$ cat src/rtl/alu_pkg.sv
// Shared definitions for the ALU sequencer: opcodes, flag bit positions,
// FSM state encoding and opcode-class helpers.
package alu_pkg;

    localparam logic [4:0] OP_INC = 5'b00001;
    localparam logic [4:0] OP_DEC = 5'b00011;
    localparam logic [4:0] OP_ADD = 5'b00100;
    localparam logic [4:0] OP_ADC = 5'b00101;
    localparam logic [4:0] OP_SUB = 5'b00110;
    localparam logic [4:0] OP_SBB = 5'b00111;
    localparam logic [4:0] OP_AND = 5'b01000;
    localparam logic [4:0] OP_OR  = 5'b01001;
    localparam logic [4:0] OP_XOR = 5'b01010;
    localparam logic [4:0] OP_NOT = 5'b01011;
    localparam logic [4:0] OP_SHL = 5'b10000;
    localparam logic [4:0] OP_SHR = 5'b10001;
    localparam logic [4:0] OP_SAL = 5'b10010;
    localparam logic [4:0] OP_SAR = 5'b10011;
    localparam logic [4:0] OP_ROL = 5'b10100;
    localparam logic [4:0] OP_ROR = 5'b10101;
    localparam logic [4:0] OP_RCL = 5'b10110;
    localparam logic [4:0] OP_RCR = 5'b10111;

    // Flag vector is {CF,ZF,NF,VF,PF,AF}
    localparam int F_CF = 5;
    localparam int F_ZF = 4;
    localparam int F_NF = 3;
    localparam int F_VF = 2;
    localparam int F_PF = 1;
    localparam int F_AF = 0;

    typedef enum logic [1:0] {
        S_IDLE = 2'd0,
        S_EXEC = 2'd1,
        S_WB   = 2'd2
    } state_t;

    function automatic logic op_is_arith(input logic [4:0] op);
        return op inside {OP_INC, OP_DEC, OP_ADD, OP_ADC, OP_SUB, OP_SBB};
    endfunction

    function automatic logic op_is_logic(input logic [4:0] op);
        return op[4:2] == 3'b010;
    endfunction

    function automatic logic op_is_shift(input logic [4:0] op);
        return op[4:3] == 2'b10;
    endfunction

    function automatic logic is_legal_op(input logic [4:0] op);
        return op_is_arith(op) || op_is_logic(op) || op_is_shift(op);
    endfunction

endpackage

$ cat src/rtl/alu_seq_alu.sv
// Combinational 16-bit ALU.
// Ports: a_i/b_i operands, f_i opcode, cin_i carry in,
//        result_o result, status_o flags {CF,ZF,NF,VF,PF,AF}.
// Shifts/rotates move by one bit and ignore b_i. PF is even parity over
// all 16 result bits. AF is the nibble carry/borrow, arithmetic only.
module alu_seq_alu
    import alu_pkg::*;
(
    input  logic [15:0] a_i,
    input  logic [15:0] b_i,
    input  logic [4:0]  f_i,
    input  logic        cin_i,
    output logic [15:0] result_o,
    output logic [5:0]  status_o
);

    logic [15:0] bv;
    logic        sub;
    logic        c;
    logic [16:0] sum;
    logic [4:0]  nib;
    logic [15:0] res;
    logic        cf, vf, af;

    // Shared add/subtract path; INC/DEC reuse it with an operand of 1
    always_comb begin
        bv  = b_i;
        sub = 1'b0;
        c   = 1'b0;
        case (f_i)
            OP_INC: bv = 16'd1;
            OP_DEC: begin bv = 16'd1; sub = 1'b1; end
            OP_ADC: c = cin_i;
            OP_SUB: sub = 1'b1;
            OP_SBB: begin sub = 1'b1; c = cin_i; end
            default: ;
        endcase
        if (sub) begin
            sum = {1'b0, a_i} - {1'b0, bv} - {16'd0, c};
            nib = {1'b0, a_i[3:0]} - {1'b0, bv[3:0]} - {4'd0, c};
        end else begin
            sum = {1'b0, a_i} + {1'b0, bv} + {16'd0, c};
            nib = {1'b0, a_i[3:0]} + {1'b0, bv[3:0]} + {4'd0, c};
        end
    end

    always_comb begin
        res = 16'd0;
        cf  = 1'b0;
        vf  = 1'b0;
        af  = 1'b0;
        case (f_i)
            OP_INC, OP_DEC, OP_ADD, OP_ADC, OP_SUB, OP_SBB: begin
                res = sum[15:0];
                cf  = sum[16];
                af  = nib[4];
                vf  = sub ? ((a_i[15] != bv[15]) && (res[15] != a_i[15]))
                          : ((a_i[15] == bv[15]) && (res[15] != a_i[15]));
            end
            OP_AND: res = a_i & b_i;
            OP_OR:  res = a_i | b_i;
            OP_XOR: res = a_i ^ b_i;
            OP_NOT: res = ~a_i;
            OP_SHL, OP_SAL: begin res = {a_i[14:0], 1'b0};    cf = a_i[15]; end
            OP_SHR:         begin res = {1'b0, a_i[15:1]};    cf = a_i[0];  end
            OP_SAR:         begin res = {a_i[15], a_i[15:1]}; cf = a_i[0];  end
            OP_ROL:         begin res = {a_i[14:0], a_i[15]}; cf = a_i[15]; end
            OP_ROR:         begin res = {a_i[0], a_i[15:1]};  cf = a_i[0];  end
            OP_RCL:         begin res = {a_i[14:0], cin_i};   cf = a_i[15]; end
            OP_RCR:         begin res = {cin_i, a_i[15:1]};   cf = a_i[0];  end
            default: ;
        endcase
    end

    assign result_o = res;
    assign status_o = {cf, (res == 16'd0), res[15], vf, ~^res, af};

endmodule

$ cat src/rtl/alu_seq.sv
// ALU sequencer: 8x16 register file + flags register in front of the ALU.
// Ports: clk/rst (async high); load_en/load_addr/load_data external register
//        write (IDLE only, beats instructions); instr_valid/instr_ready/instr
//        instruction handshake, instr = {op,rd,rs1,rs2}; done/err one-cycle
//        completion pulses; result last written-back value; flags {CF,ZF,NF,VF,PF,AF}.
module alu_seq
    import alu_pkg::*;
#(
    parameter int NREG = 8,
    parameter int W    = 16,
    localparam int AW  = $clog2(NREG)
) (
    input  logic            clk,
    input  logic            rst,
    input  logic            load_en,
    input  logic [AW-1:0]   load_addr,
    input  logic [W-1:0]    load_data,
    input  logic            instr_valid,
    output logic            instr_ready,
    input  logic [4+3*AW:0] instr,
    output logic            done,
    output logic            err,
    output logic [W-1:0]    result,
    output logic [5:0]      flags
);

    state_t        state_q;
    logic [W-1:0]  regs_q [NREG];
    logic [W-1:0]  opa_q, opb_q, wb_data_q, result_q;
    logic [4:0]    op_q;
    logic [AW-1:0] rd_q;
    logic [5:0]    wb_flags_q, flags_q;
    logic          done_q, err_q;

    logic [W-1:0]  alu_res;
    logic [5:0]    alu_status;
    logic [5:0]    wb_flags_d;

    logic [4:0]    f_op;
    logic [AW-1:0] f_rd, f_rs1, f_rs2;

    assign f_op  = instr[4+3*AW -: 5];
    assign f_rd  = instr[3*AW-1 -: AW];
    assign f_rs1 = instr[2*AW-1 -: AW];
    assign f_rs2 = instr[AW-1:0];

    // Carry-in is the stored CF, so ADC/SBB/RCL/RCR chain across instructions
    alu_seq_alu u_alu (
        .a_i      (opa_q),
        .b_i      (opb_q),
        .f_i      (op_q),
        .cin_i    (flags_q[F_CF]),
        .result_o (alu_res),
        .status_o (alu_status)
    );

    always_comb begin
        wb_flags_d = alu_status;
        if (op_is_logic(op_q)) begin
            wb_flags_d[F_CF] = 1'b0;
            wb_flags_d[F_VF] = 1'b0;
        end else if (op_is_shift(op_q)) begin
            wb_flags_d[F_VF] = 1'b0;
        end
    end

    always_ff @(posedge clk or posedge rst) begin
        if (rst) begin
            state_q    <= S_IDLE;
            for (int i = 0; i < NREG; i++) regs_q[i] <= '0;
            opa_q      <= '0;
            opb_q      <= '0;
            op_q       <= '0;
            rd_q       <= '0;
            wb_data_q  <= '0;
            wb_flags_q <= '0;
            flags_q    <= '0;
            result_q   <= '0;
            done_q     <= 1'b0;
            err_q      <= 1'b0;
        end else begin
            done_q <= 1'b0;
            err_q  <= 1'b0;
            case (state_q)
                S_IDLE: begin
                    if (load_en) begin
                        regs_q[load_addr] <= load_data;
                    end else if (instr_valid) begin
                        // Operands sampled here, so rd aliasing rs1/rs2 is safe
                        opa_q   <= regs_q[f_rs1];
                        opb_q   <= regs_q[f_rs2];
                        op_q    <= f_op;
                        rd_q    <= f_rd;
                        state_q <= S_EXEC;
                    end
                end
                S_EXEC: begin
                    wb_data_q  <= alu_res;
                    wb_flags_q <= wb_flags_d;
                    state_q    <= S_WB;
                end
                S_WB: begin
                    if (is_legal_op(op_q)) begin
                        regs_q[rd_q] <= wb_data_q;
                        result_q     <= wb_data_q;
                        flags_q      <= wb_flags_q;
                        done_q       <= 1'b1;
                    end else begin
                        err_q <= 1'b1;
                    end
                    state_q <= S_IDLE;
                end
                default: state_q <= S_IDLE;
            endcase
        end
    end

    assign instr_ready = (state_q == S_IDLE) && !load_en;
    assign done        = done_q;
    assign err         = err_q;
    assign result      = result_q;
    assign flags       = flags_q;

endmodule
$ cat config.mk
export PLATFORM = asap7
export DESIGN_NAME = alu_seq
export DESIGN_NICKNAME = d
export VERILOG_FILES = /design/src/rtl/alu_pkg.sv /design/src/rtl/alu_seq_alu.sv /design/src/rtl/alu_seq.sv
export SDC_FILE = /design/constraint.sdc
export NUM_CORES = 1
export LEC_CHECK = 0
export BUFFER_PORTS_ARGS = -buffer_cell BUFx3_ASAP7_75t_R
export CORE_MARGIN = 2
export CORE_UTILIZATION = 55
export CORNER = TC
export DETAILED_ROUTE_END_ITERATION = 6
export PLACE_DENSITY = 0.81
export RECOVER_POWER = 50
export SLEW_MARGIN = 20
export SYNTH_ARGS = -nofsm -noshare
export SYNTH_HDL_FRONTEND = slang
export SYNTH_SLANG_ARGS = --single-unit
$ cat constraint.sdc
# times in ps, capacitances in fF
create_clock -name clk -period 1541 [get_ports clk]
set_clock_uncertainty 5 [all_clocks]
set_input_delay 154.1 -clock clk [delete_from_list [all_inputs] [get_ports clk]]
set_output_delay 154.1 -clock clk [all_outputs]
set_load 2 [all_outputs]
-- Word level (Yosys, flattened, before mapping)
Index checks and enable logic that the tools add are counted.
Widths: inputs -> output; s select.
- memories kept: 0
- bits in writable memories: 0
- ROM bits: 0
- word-level logic and storage cells: 130
- flip-flop bits (word level): 216
- bits in latches: 0
- shift-type cells: 0
- bitwise logic cells: 9
- equality and inequality tests: 29
- magnitude comparators: 6
- $add $sub $neg: 8
- mux-type cells: 35
- div/mod/pow operators: 0
- $mul: 0
- reductions and logical operators: 24
- operators by type and width (operator ; number):
    $bwmux 128 ; 2
    $mux 128 ; 2
    $pmux 128 s2 ; 1
    $pmux 16 s12 ; 1
    $mux 16 ; 7
    $bmux 16 s3 ; 2
    $demux 16 s3 ; 2
    $eq 5x5->1 const B ; 8
    $eq 5x3->1 const B ; 4
    $eq 5x4->1 const B ; 4
    $add 16x16->17 ; 1
    $add 17x1->17 ; 1
    $mux 17 ; 1
    $sub 16x16->17 ; 1
    $sub 17x1->17 ; 1
    $and 16x16->16 ; 1
    $ge 4x4->1 const B ; 4
    $logic_not 16->1 ; 1
    $not 16->16 ; 1
    $not 3->4 ; 4
    $or 16x16->16 ; 1
    $reduce_xnor 16->1 ; 1
    $xor 16x16->16 ; 1
    $mux 1 ; 12
    30 further kinds ; 47

-- Logic depth before layout (Yosys ltp)
Gate-level depths: netlist (run 1).
- depth in word-level cells: 12
- gate-level depth with buffers: 24
- depth with buffers taken out: 20

-- Hierarchy
From an unflattened synthesis (run 1), not the netlist that was laid out.
- cell total of the unflattened synthesis: 1987
- area, all modules: 252.628 µm²
- modules (own cells, without submodules) (module ; area an instance (µm²) ; cells each ; instances ; sequential area each (µm²)):
    alu_seq ; 194.570 ; 1451 ; 1 ; 81.881
    alu_seq_alu ; 58.058 ; 536 ; 1 ; 0.000

-- Worst setup path after synthesis (run 1)
OpenSTA, ideal clock, no wires.
- path kind: register -> register
- start point: register op_q[0]
- end point: register wb_flags_q[1]
- required time: 1517.0 ps
- arrival time: 741.8 ps
- stages on the path, launching flop included: 24
- period minus slack after synthesis: 765.8 ps
- library setup time: 19.0 ps
- slack: 775.2 ps
- buffers on the path: 4
- cells stage by stage: DFFASRHQNx1 > BUFx3 > BUFx2 > BUFx2 > BUFx2 > OR4x1 > INVx1 > FAx1 > INVx1 > FAx1 > AND2x2 > AOI21x1 > AO221x1 > AO32x1 > OA21x2 > OA21x2 > XOR2x2 > AOI221x1 > XOR2x2 > XNOR2x1 > XNOR2x2 > XNOR2x1 > NAND3x1 > AO31x2
- longest elaborated chain between the ends: 8
- elaborated cells between the ends (all ways): 33
- classes of those cells: add/sub: 4; eq/ne: 18; mux: 5; reduce/logical: 6
- ends and longest elaborated chain (what ; RTL line ; source):
    start: declaration ; alu_seq.sv:30 ; logic [4:0] op_q;
    start signal: assignment ; alu_seq.sv:92 ; op_q <= f_op;
    $eq 5x1->1 / $eq 5x2->1 (equally long branches) ; alu_seq_alu.sv:30, alu_seq_alu.sv:52 ;
    $reduce_or 2->1 (no source line) ; n/a ;
    $mux 16 ; alu_seq_alu.sv:30 ; case (f_i)
    $add 16x16->17 / $sub 16x16->17 (equally long branches) ; alu_seq_alu.sv:42, alu_seq_alu.sv:39 ;
    $add 17x1->17 / $sub 17x1->17 (equally long branches) ; alu_seq_alu.sv:42, alu_seq_alu.sv:39 ;
    $mux 17 ; alu_seq_alu.sv:38 ; if (sub) begin
    $pmux 16 s12 * ; alu_seq_alu.sv:52 ; case (f_i)
    $reduce_xnor 16->1 * ; alu_seq_alu.sv:76 ; assign status_o = {cf, (res == 16'd0), res[15], vf, ~^res, af};
    end signal: assignment ; alu_seq.sv:99 ; wb_flags_q <= wb_flags_d;
    end: declaration ; alu_seq.sv:32 ; logic [5:0] wb_flags_q, flags_q;
Mark *: on every way between the ends. The rest lies on a longest branch, timed or not.
A chain may end at the register's enable or synchronous reset.

-- Final worst setup path (run 1)
- start point: register op_q[2]
- end point: register wb_flags_q[1]
The elaborated chain is that of the path after synthesis.

==> impl_summary.log, run 1 <==
[metrics] total number of H-tree levels: 1
[metrics] gate count of the mapped netlist: 1845
[metrics] CP endpoint kind: flop
[metrics] Die Width: 24.9 um
[metrics] maximum vdd drop: 1.22 mV
[metrics] residual overflow from global routing: 0
[metrics] worst path buffer plus inverter count: 3
[metrics] total length of routed wires: 6.94 mm
[metrics] number of design-rule violations left by the first detailed-router iteration: 659
[metrics] worst min-delay path class: flop to flop
[metrics] setup repair after global routing missed its margin: no
[metrics] final worst path period share: 52.7%
[metrics] largest net degree at the start of global routing: 109
[metrics] Max-cap violations: 0
[metrics] share of cells above drive strength 1: 25.6%
[metrics] leading cell type in the layout, fill and taps excluded: INVx1_ASAP7_75t_R
[metrics] M2 Use GR: 29.0%
[metrics] number of antenna cells inserted: 0
[metrics] Synth warnings: 1
[metrics] HPWL after detailed placement: around 4.6 mm
[metrics] first-pass GRT wire length: 10.2 mm
[metrics] vias in the first global route: 17600
[metrics] GPL Wtd Cong: 0.643
[metrics] overall die height: approximately 25 um
[metrics] antenna-violating nets left: 0
[metrics] Final Hold Viols: 0
[metrics] static leakage: 176 nW
[metrics] startpoint of the worst hold path: regs_q[81]
[metrics] WL/cell: 3.17 um
[metrics] Least-Margin Pin Slew: around 340 ps
[metrics] flop and latch count out of synthesis: around 210
[metrics] total global-route track usage: 12.9%
[metrics] commonest cells after routing, fill and taps aside: INVx1_ASAP7_75t_R (226), DFFASRHQNx1_ASAP7_75t_R (214), TIEHIx1_ASAP7_75t_R (214), NAND2x1_ASAP7_75t_R (195), OA211x2_ASAP7_75t_R (146)
[metrics] clock sinks: 214
[metrics] failing checks: slew limit
[metrics] relative slew slack: -4.94%
[metrics] Post-Synthesis Mean Instance Area: about 0.13 um^2
[metrics] row cnt: 76
[metrics] setup violation total in the final timing report: 0
[metrics] data required time at the worst endpoint: 1622 ps
[metrics] clock root buffer master: BUFx4_ASAP7_75t_R
[metrics] Arrival @ worst endpoint: 893 ps
[metrics] CTS tree: done
[metrics] critical path class: flop to flop
[metrics] worst-path fanout max: 36
[metrics] count of cells resized by post-cts repair: 0
[metrics] delay of the slowest cell on the worst path: around 100 ps
[metrics] count of input and output buffers: 61
[metrics] worst skew pair latency: 106 ps
[metrics] outcome: finished, violations left
[metrics] most utilized layer in the global route result: M2
[metrics] number of top-level design ports: 62
[metrics] Crit Reg-Reg Startpoint: op_q[2]
[metrics] number of fill cells in the layout: about 2200
[metrics] critical path startpoint category: flop
[metrics] deepest clock path buffer count: 3
[metrics] post-layout min period: 812 ps
[metrics] via total after detailed routing: 20400
[metrics] Critical Path Slowest Stage Cell: DFFASRHQNx1_ASAP7_75t_R
[metrics] Final Slew Violations: 38
[metrics] number of distinct library cells after synthesis: between 40 and 50
[metrics] core region area: around 430 um^2
[metrics] Via-to-Cell Ratio: 9.32
[metrics] pwr/cell area: 3480 nW/um^2
[metrics] sequential share of the synthesized area: ~34%
[metrics] CP cell instances: INVx4 -> OR3x1 -> BUFx3 -> NAND2x1 -> FAx1 -> INVx1 -> FAx1 -> AND2x2 -> AOI21x1 -> AO221x1 -> AO32x1 -> OA21x2 -> OA21x2 -> XOR2x2 -> AOI221x1 -> XOR2x2 -> XNOR2x1 -> XNOR2x2 -> XNOR2x1 -> NAND3x1 -> AO31x2
[metrics] initial standard-cell utilization of the core: a little under three fifths
[metrics] synthesis-to-layout area growth: 7.76%
[metrics] M4 routing resource usage after global routing: 4.76%
[metrics] total area of sequential cells: 81.1 um^2
[metrics] crit path launch: op_q[2]
[metrics] M3 capacity usage during global routing: 26.2%
[metrics] family with the most delay on the worst path: compound AO/OA/AOI/OAI gates
[metrics] cell area reported after detailed placement: around 250 um^2
[metrics] summed negative setup slack over all endpoints: 0 ps
[metrics] multi-input combinational cell area: roughly 140 um^2
[metrics] Inserted Clock Buffers: 26
[metrics] clock transition at the register clock pins on the worst setup and hold paths after CTS: 17 ps
[metrics] drt pass-1 iters: 5
[metrics] Post-Synthesis Cell Area: 241 um^2
[metrics] maximum clock frequency: 1.23 GHz
[metrics] setup fix buffers added after clock tree synthesis: 0
[metrics] area of all placed cells without fillers: 260 um^2
[metrics] NumNets Final: 2057
[metrics] number of remaining DRC errors: 0
[metrics] number of buffers added to fix hold violations after cts: 0
[metrics] Die Footprint: 622 um^2
## logic make-up (layout without fill, tap and decap cells)
kind of cell    after synthesis  after routing  share of synthesized area, %
compound gates              692            692                          34.4
xor+xnor                     62             62                          4.17
fa+ha+maj                    19             19                          1.12
buf+inv                     386            364                          9.07
flops                       214            214                          33.6
other cells                   1            214                        0.0181
simple gates                471            471                          17.6
## stage by stage
| step | setup slack [ps] | hold WS (ps) | util [%] | power [mW] | instances |
|---|---|---|---|---|---|
| detailed placement | 749 | 52.3 | 58.5 | 0.744 | 2128 |
| finish | 729 | 51.8 | 60.8 | 0.906 | 2188 |
| global route | 715 | 53.4 | 60.8 | 0.929 | 2188 |
| global placement | 764 | 51.7 | 58.4 | 0.736 | 2126 |
| floorplan | 775 | 50.2 | - | 0.680 | 2058 |
| CTS | 746 | 52.0 | 60.2 | 0.896 | 2175 |
## routing by layer
layer  part of all wire (%)  vias to the layer above  routed length [um]
M1                        -                     6837                   -
M2                       28                    10900                1940
M3                       49                     2451                3370
M4                       20                      246                1360
M5                      3.9                        7                 268
M6                    0.029                        0                   2
M7                        0                        -                   0
## Yosys cell counts (all sizes together)
cell type    n  area (um^2)
INV        228         10.0
DFFASRHQN  214         81.1
NAND2      196         17.2
BUF        158         11.9
OA211      146         17.0
AO32       116         13.5
AO21       108         9.46
OR3         90         7.87
OA21        77         7.86
AO22        67         8.79
AND3        65         5.72
OAI22       52         7.58
XNOR2       49         7.96
AOI22       34         4.96
NOR2        27         2.36
OR2         27         2.36
AND2        24         2.16
OA22        22         3.21
OAI21       19         2.22
AOI21       17         1.98
MAJ         16         2.10
AO221       13         1.90
XOR2        13         2.10
AND4        12         1.22
AND5         9         1.05
OR4          9        0.919
AO31         6         1.40
AOI221       5         1.02
OR5          5        0.583
NOR3         4        0.642
OA31         4        0.875
AOI211       3        0.525
FA           3        0.612
NAND3        3        0.481
AO211        2        0.467
AO33         1        0.146
TIEHI        1       0.0437
## cell type report
class	instances	share of cell area (%)
Timing Repair Buffer	89	3.57
Tap cell	152	1.70
Clock inverter	1	0.0336
Multi-Input combinational cell	1244	53.2
Inverter	228	3.86
Sequential cell	214	31.2
Tie cell	214	3.60
Clock buffer	46	2.87
## where the power goes
group | switching (mW) | internal, mW | leakage [nW] | total (mW)
Clock | 0.0623 | 0.0922 | 10.2 | 0.155
Combinational | 0.234 | 0.223 | 129 | 0.456
Sequential | 0.0624 | 0.233 | 36.7 | 0.295
## flip-flops by register name, summed over array words and instances, names as in the netlist, 2 cells and up
signal      cells
result         15
flags           6
wb_flags_q      6
state_q         2
rd_q            3
regs_q        128
wb_data_q      15
opa_q          16
op_q            5
opb_q          16
## worst paths after layout
path | end | slack, ps | cells past startpoint
setup / recovery | wb_flags_q[1] | 729 | 21
hold / removal | regs_q[81] | 52 | 1
setup reg to reg | wb_flags_q[1] | 729 | 21
hold reg to reg | regs_q[81] | 52 | 1
max in group asynchronous | opb_q[5] | 1030 | 4
min in group asynchronous | result[13] | 129 | 2
Power figures use the tool's default switching activity.
==> inputs of run 2 (changes only) <==
- PLACE_DENSITY: 0.81 -> 0.84
- clock period: 1541 -> 660 ps (I/O delays scaled with it)
==> run 2 against run 1 <==
Net effect:
- the flow finishes with violations (capacitance limit, slew limit, setup timing)
- final area increased by 1.1%
- clock power grew 130%
- power rose by 140%
- die area unchanged
- largest cell class unchanged
- highest routed layer is now M7
==> impl_summary.log, run 2 (synthesis results as in run 1) <==
[metrics] Largest register FFs: 128
[metrics] largest net degree at the start of global routing: 97
[metrics] number of antenna cells inserted: 0
[metrics] number of design-rule violations left by the first detailed-router iteration: between 600 and 700
[metrics] NumNets Final: about 2100
[metrics] drt pass-1 iters: 4
[metrics] share of cells above drive strength 1: 27.5%
[metrics] Hold WS: 5.50 ps
[metrics] critical path class: flop to flop
[metrics] pwr/cell area: ~8100 nW/um^2
[metrics] Crit Reg-Reg Startpoint: op_q[4]
[metrics] capture endpoint of the worst hold path: regs_q[2]
[metrics] M4 Routed Length: 1.25 mm
[metrics] delay of the slowest cell on the worst path: 70 ps
[metrics] HPWL after detailed placement: 4.66 mm
[metrics] CTS tree: done
[metrics] number of remaining DRC errors: 0
[metrics] number of top-level design ports: 62
[metrics] GPL Wtd Cong: 0.641
[metrics] outcome: finished, violations left
[metrics] total length of routed wires: 6.78 mm
[metrics] Inserted Clock Buffers: 27
[metrics] antenna-violating nets left: 0
[metrics] clock root buffer master: BUFx4_ASAP7_75t_R
[metrics] maximum vdd drop: 2.96 mV
[metrics] CP cell instances: NAND2x2 -> OR3x1 -> NAND2x2 -> FAx1 -> INVx1 -> FAx1 -> OR2x2 -> AOI21x1 -> AO221x1 -> AO32x1 -> OA21x2 -> OA21x2 -> XOR2x2 -> AOI221x1 -> XOR2x2 -> XNOR2x1 -> XNOR2x2 -> XNOR2x1 -> NAND3x1 -> AO31x2
[metrics] clock sinks: 214
[metrics] synthesis-to-layout area growth: 8.95%
[metrics] depth of the most critical reg-to-reg path: 20
[metrics] Max-cap violations: 1
[metrics] deepest clock path buffer count: 3
[metrics] register-to-register setup slack: -7 ps
[metrics] CP endpoint kind: flop
[metrics] Die Footprint: 622 um^2
[metrics] Final Hold Viols: 0
[metrics] Via-to-Cell Ratio: 9.12
[metrics] leading cell type in the layout, fill and taps excluded: INVx1_ASAP7_75t_R
[metrics] Die Width: 24.9 um
[metrics] Final Slew Violations: about 160
[metrics] total number of H-tree levels: 1
[metrics] static leakage: 179 nW
[metrics] Critical Path Slowest Stage Cell: DFFASRHQNx1_ASAP7_75t_R
[metrics] cell count after placement: 2161
[metrics] WL/cell: 3.03 um
[metrics] power after layout: between 2 and 2.5 mW
[metrics] register with the highest flop count: regs_q
[metrics] residual overflow from global routing: 0
[metrics] share of the core filled with cells: 61.5%
[metrics] wire length on M3: 3.33 mm
[metrics] area of all placed cells without fillers: 263 um^2
[metrics] worst-path fanout max: 4
[metrics] slack of the critical path: -6.56 ps
[metrics] total global-route track usage: 12.5%
[metrics] cell area reported after detailed placement: 253 um^2
[metrics] Arrival @ worst endpoint: 749 ps
[metrics] maximum clock frequency: 1.50 GHz
[metrics] clock transition at the register clock pins on the worst setup and hold paths after CTS: ~17 ps
[metrics] failing checks: capacitance limit, slew limit, setup timing
[metrics] first-pass GRT wire length: 9.97 mm
[metrics] M2 WL: 1.83 mm
[metrics] startpoint of the worst hold path: load_data[2]
[metrics] largest registers: regs_q (128), opa_q (16), opb_q (16)
[metrics] relative slew slack: -77.9%
[metrics] count of input and output buffers: between 60 and 70
[metrics] core region area: about 430 um^2
[metrics] commonest cells after routing, fill and taps aside: INVx1_ASAP7_75t_R (225), DFFASRHQNx1_ASAP7_75t_R (214), TIEHIx1_ASAP7_75t_R (214), NAND2x1_ASAP7_75t_R (194), OA211x2_ASAP7_75t_R (146)
[metrics] Least-Margin Pin Slew: 569 ps
[metrics] initial standard-cell utilization of the core: 56.4%
[metrics] final worst path period share: 101%
[metrics] post-layout min period: ~670 ps
[metrics] filler-free cell count of the finished design: 2239
[metrics] data required time at the worst endpoint: 742 ps
[metrics] family with the most delay on the worst path: compound AO/OA/AOI/OAI gates
[metrics] via total after detailed routing: 20400
[metrics] terminus of the critical flop-to-flop path: wb_flags_q[1]
[metrics] vias in the first global route: around 18000
[metrics] WHS Path Cells: 4
[metrics] worst skew pair latency: 105 ps
[metrics] overall die height: 24.9 um
[metrics] setup repair after global routing missed its margin: yes
[metrics] worst min-delay path class: primary input to flop
[metrics] uppermost routed layer: M7
[metrics] row cnt: 76
[metrics] setup violation total in the final timing report: 1
[metrics] worst path buffer plus inverter count: 1
[metrics] critical path startpoint category: flop
run 2: repair_timing:
action / CTS / global route
hold buffers: 26 / 2
resized for setup: 0 / 0
setup buffers: 0 / 2
endpoints found under the setup margin: 0 / 1
hold endpoints to repair: 106 / 2
run 2: area by class of cell:
type	count	area, um^2
sequential	214	81.1
inverter	228	10.0
fill	2084	165
tap	152	4.43
clock inverter	2	0.423
multi-input combinational	1244	138
timing repair buffer	139	11.8
tie	214	9.36
clock buffer	46	7.44
run 2: worst max-delay path by stage:
stage / from / slack, ps / end / cells after the start
after floorplan: op_q[4] / -53 / wb_flags_q[1] / 23
after global placement: op_q[3] / 15 / wb_flags_q[1] / 19
after detailed placement: op_q[3] / 6 / wb_flags_q[1] / 19
after CTS: op_q[3] / 3 / wb_flags_q[1] / 19
after global routing: op_q[4] / -19 / wb_flags_q[1] / 19
final: op_q[4] / -7 / wb_flags_q[1] / 20
run 2: tightest hold or removal path, cell delays in order:
cell and delay (ps):
BUFx2_ASAP7_75t_R 15, BUFx3_ASAP7_75t_R 21, AOI22x1_ASAP7_75t_R 13, OAI22x1_ASAP7_75t_R 10
run 2: metal layers:
layer,vias to the layer above,GRT usage (%)
M5,8,3.73
M3,2305,25.7
M1,6936,-
M7,-,0.442
M6,4,0.234
M2,10900,27.5
M4,278,3.58
run 2: where the power goes:
part	internal, mW	total [mW]	switching, mW
registers	0.544	0.674	0.130
clock network	0.215	0.362	0.147
logic	0.532	1.09	0.562
total	1.29	2.13	0.839
run 2: through the flow:
stage	TNS, ps	setup slack (ps)
4_1_cts	0	2.82
3_3_place_gp	0	15.3
3_5_place_dp	0	6.33
5_1_grt	-18.8	-18.8
2_1_floorplan	-74.0	-53.2
6_report	-6.56	-6.56
==> inputs of run 3 (changes only) <==
- CTS_BUF_LIST: default -> BUFx2_ASAP7_75t_R
==> run 3 against run 2 <==
Net effect:
- the flow still finishes with violations (capacitance limit, slew limit, setup timing)
- cell count increased by 1.9%
- sequential power about the same
- combinational power about the same
- routed wire length increased by 1.7%
- clock power decreased by 34%
- power decreased by 5.8%
- non-clock buffer count increased by 24
- setup slack got worse by 0.97 ps
- utilization decreased by 0.32 points
- global-route usage increased by 0.32 points
==> impl_summary.log, run 3 (synthesis results as in run 1) <==
[metrics] count of input and output buffers: between 60 and 70
[metrics] depth of the most critical reg-to-reg path: 20
[metrics] row cnt: 76
[metrics] Arrival @ worst endpoint: 753 ps
[metrics] final worst path period share: 101%
[metrics] Max-cap violations: 1
[metrics] maximum vdd drop: 2.47 mV
[metrics] total number of H-tree levels: 2
[metrics] worst skew pair latency: 109 ps
[metrics] Final Hold Viols: 0
[metrics] number of remaining DRC errors: 0
[metrics] initial standard-cell utilization of the core: 56.4%
[metrics] share of cells above drive strength 1: about 29%
[metrics] antenna-violating nets left: 0
[metrics] vias in the first global route: 17800
[metrics] terminus of the critical flop-to-flop path: wb_flags_q[1]
[metrics] setup violation total in the final timing report: 1
[metrics] setup repair after global routing missed its margin: yes
[metrics] area of all placed cells without fillers: 262 um^2
[metrics] largest net degree at the start of global routing: slightly below 100
[metrics] deepest clock path buffer count: 3
[metrics] Via-to-Cell Ratio: 9.11
[metrics] critical path startpoint category: flop
[metrics] HPWL after detailed placement: 4.66 mm
[metrics] Largest register FFs: 128
[metrics] cell count after placement: 2161
[metrics] critical path class: flop to flop
[metrics] pwr/cell area: roughly 7700 nW/um^2
[metrics] largest registers: regs_q (128), opa_q (16), opb_q (16)
[metrics] GPL Wtd Cong: 0.641
[metrics] count of cells resized by post-cts repair: 0
[metrics] drt pass-1 iters: 7
[metrics] crit path launch: op_q[4]
[metrics] leading cell type in the layout, fill and taps excluded: INVx1_ASAP7_75t_R
[metrics] core region area: 428 um^2
[metrics] Crit Reg-Reg Startpoint: op_q[4]
[metrics] via total after detailed routing: between 20000 and 25000
[metrics] residual overflow from global routing: 0
[metrics] CTS tree: done
[metrics] outcome: finished, violations left
[metrics] destination of the critical timing path: wb_flags_q[1]
[metrics] CP endpoint kind: flop
[metrics] first-pass GRT wire length: 10.1 mm
[metrics] clock root buffer master: BUFx2_ASAP7_75t_R
[metrics] filler-free cell count of the finished design: 2282
[metrics] relative slew slack: -75.8%
[metrics] number of antenna cells inserted: 0
[metrics] commonest cells after routing, fill and taps aside: INVx1_ASAP7_75t_R (225), DFFASRHQNx1_ASAP7_75t_R (214), TIEHIx1_ASAP7_75t_R (214), NAND2x1_ASAP7_75t_R (194), OA211x2_ASAP7_75t_R (146)
[metrics] clock sinks: about 210
[metrics] total length of routed wires: 6.89 mm
[metrics] number of design-rule violations left by the first detailed-router iteration: 768
[metrics] post-layout min period: 668 ps
[metrics] number of top-level design ports: 62
[metrics] WL/cell: 3.02 um
[metrics] clock transition at the register clock pins on the worst setup and hold paths after CTS: between 20 and 30 ps
[metrics] maximum clock frequency: 1.50 GHz
[metrics] NumNets Final: roughly 2100
[metrics] summed negative setup slack over all endpoints: -7.53 ps
[metrics] Final Slew Violations: 156
[metrics] total global-route track usage: between 10% and 20%
[metrics] Place WS: ~6.3 ps
[metrics] register-to-register setup slack: -8 ps
[metrics] Inserted Clock Buffers: 40
[metrics] worst min-delay path class: primary input to flop
[metrics] Die Footprint: 622 um^2
[metrics] data required time at the worst endpoint: approximately 750 ps
[metrics] worst-path fanout max: 4
[metrics] Die Width: 24.9 um
[metrics] synthesis-to-layout area growth: 8.39%
[metrics] overall die height: 24.9 um
[metrics] failing checks: capacitance limit, slew limit, setup timing
[metrics] Least-Margin Pin Slew: 562 ps
[metrics] static leakage: 174 nW
[metrics] register with the highest flop count: regs_q
[metrics] cell area reported after detailed placement: around 250 um^2
[metrics] slack of the critical path: -7.53 ps
run 3: worst min path at each step:
stage                              from  cells past startpoint    endpoint
after floorplan              regs_q[80]                      1  regs_q[80]
after global placement       regs_q[90]                      1  regs_q[90]
after detailed placement     regs_q[92]                      1  regs_q[92]
after CTS                      instr[8]                      4     rd_q[2]
after global routing      load_data[15]                      5  regs_q[79]
final                      load_data[7]                      5  regs_q[71]
run 3: metrics by stage:
step,power (mW),util [%],hold WS (ps)
after global routing,2.06,61.2,0.105
final,2.01,61.2,8.47
after global placement,1.73,59.1,51.8
after detailed placement,1.75,59.2,52.0
after floorplan,1.59,-,50.2
after CTS,1.99,61.0,0.232
run 3: where the power goes:
part / switching [mW] / leakage (nW) / internal [mW] / total (mW)
sequential: 0.130 / 36.7 / 0.541 / 0.671
clock: 0.154 / 4.46 / 0.0852 / 0.239
combinational: 0.564 / 133 / 0.534 / 1.10
total: 0.847 / 174 / 1.16 / 2.01
run 3: final cells by class:
class	instances	area, um^2
clock buffers	53	3.86
clock inverters	14	0.889
flip-flops and latches	214	81.1
multi-input cells	1244	138
tie cells	214	9.36
well taps	152	4.43
repair buffers	163	13.5
fillers	2116	166
inverters	228	10.0
run 3: timing repair:
action,CTS,global route
hold buffers,43,9
endpoints found under the hold margin,118,9
endpoints found under the setup margin,0,1
setup buffers,0,2
run 3: critical path, cell delays in order (launching register included):
cell and delay, ps:
DFFASRHQNx1_ASAP7_75t_R 73, NAND2x2_ASAP7_75t_R 23, OR3x1_ASAP7_75t_R 28, NAND2x2_ASAP7_75t_R 15, FAx1_ASAP7_75t_R 30, INVx1_ASAP7_75t_R 23, FAx1_ASAP7_75t_R 42, OR2x2_ASAP7_75t_R 34
AOI21x1_ASAP7_75t_R 12, AO221x1_ASAP7_75t_R 32, AO32x1_ASAP7_75t_R 38, OA21x2_ASAP7_75t_R 30, OA21x2_ASAP7_75t_R 28, XOR2x2_ASAP7_75t_R 34, AOI221x1_ASAP7_75t_R 23, XOR2x2_ASAP7_75t_R 44
XNOR2x1_ASAP7_75t_R 23, XNOR2x2_ASAP7_75t_R 40, XNOR2x1_ASAP7_75t_R 25, NAND3x1_ASAP7_75t_R 23, AO31x2_ASAP7_75t_R 23
run 3: per-layer routing:
layer	global-route usage, %	share of wire (%)	routed length [um]
M5	4.14	5.1	354
M3	26.2	49	3350
M2	28.1	27	1860
M7	0.442	0.39	27
M4	3.79	19	1280
M6	0.234	0.19	13
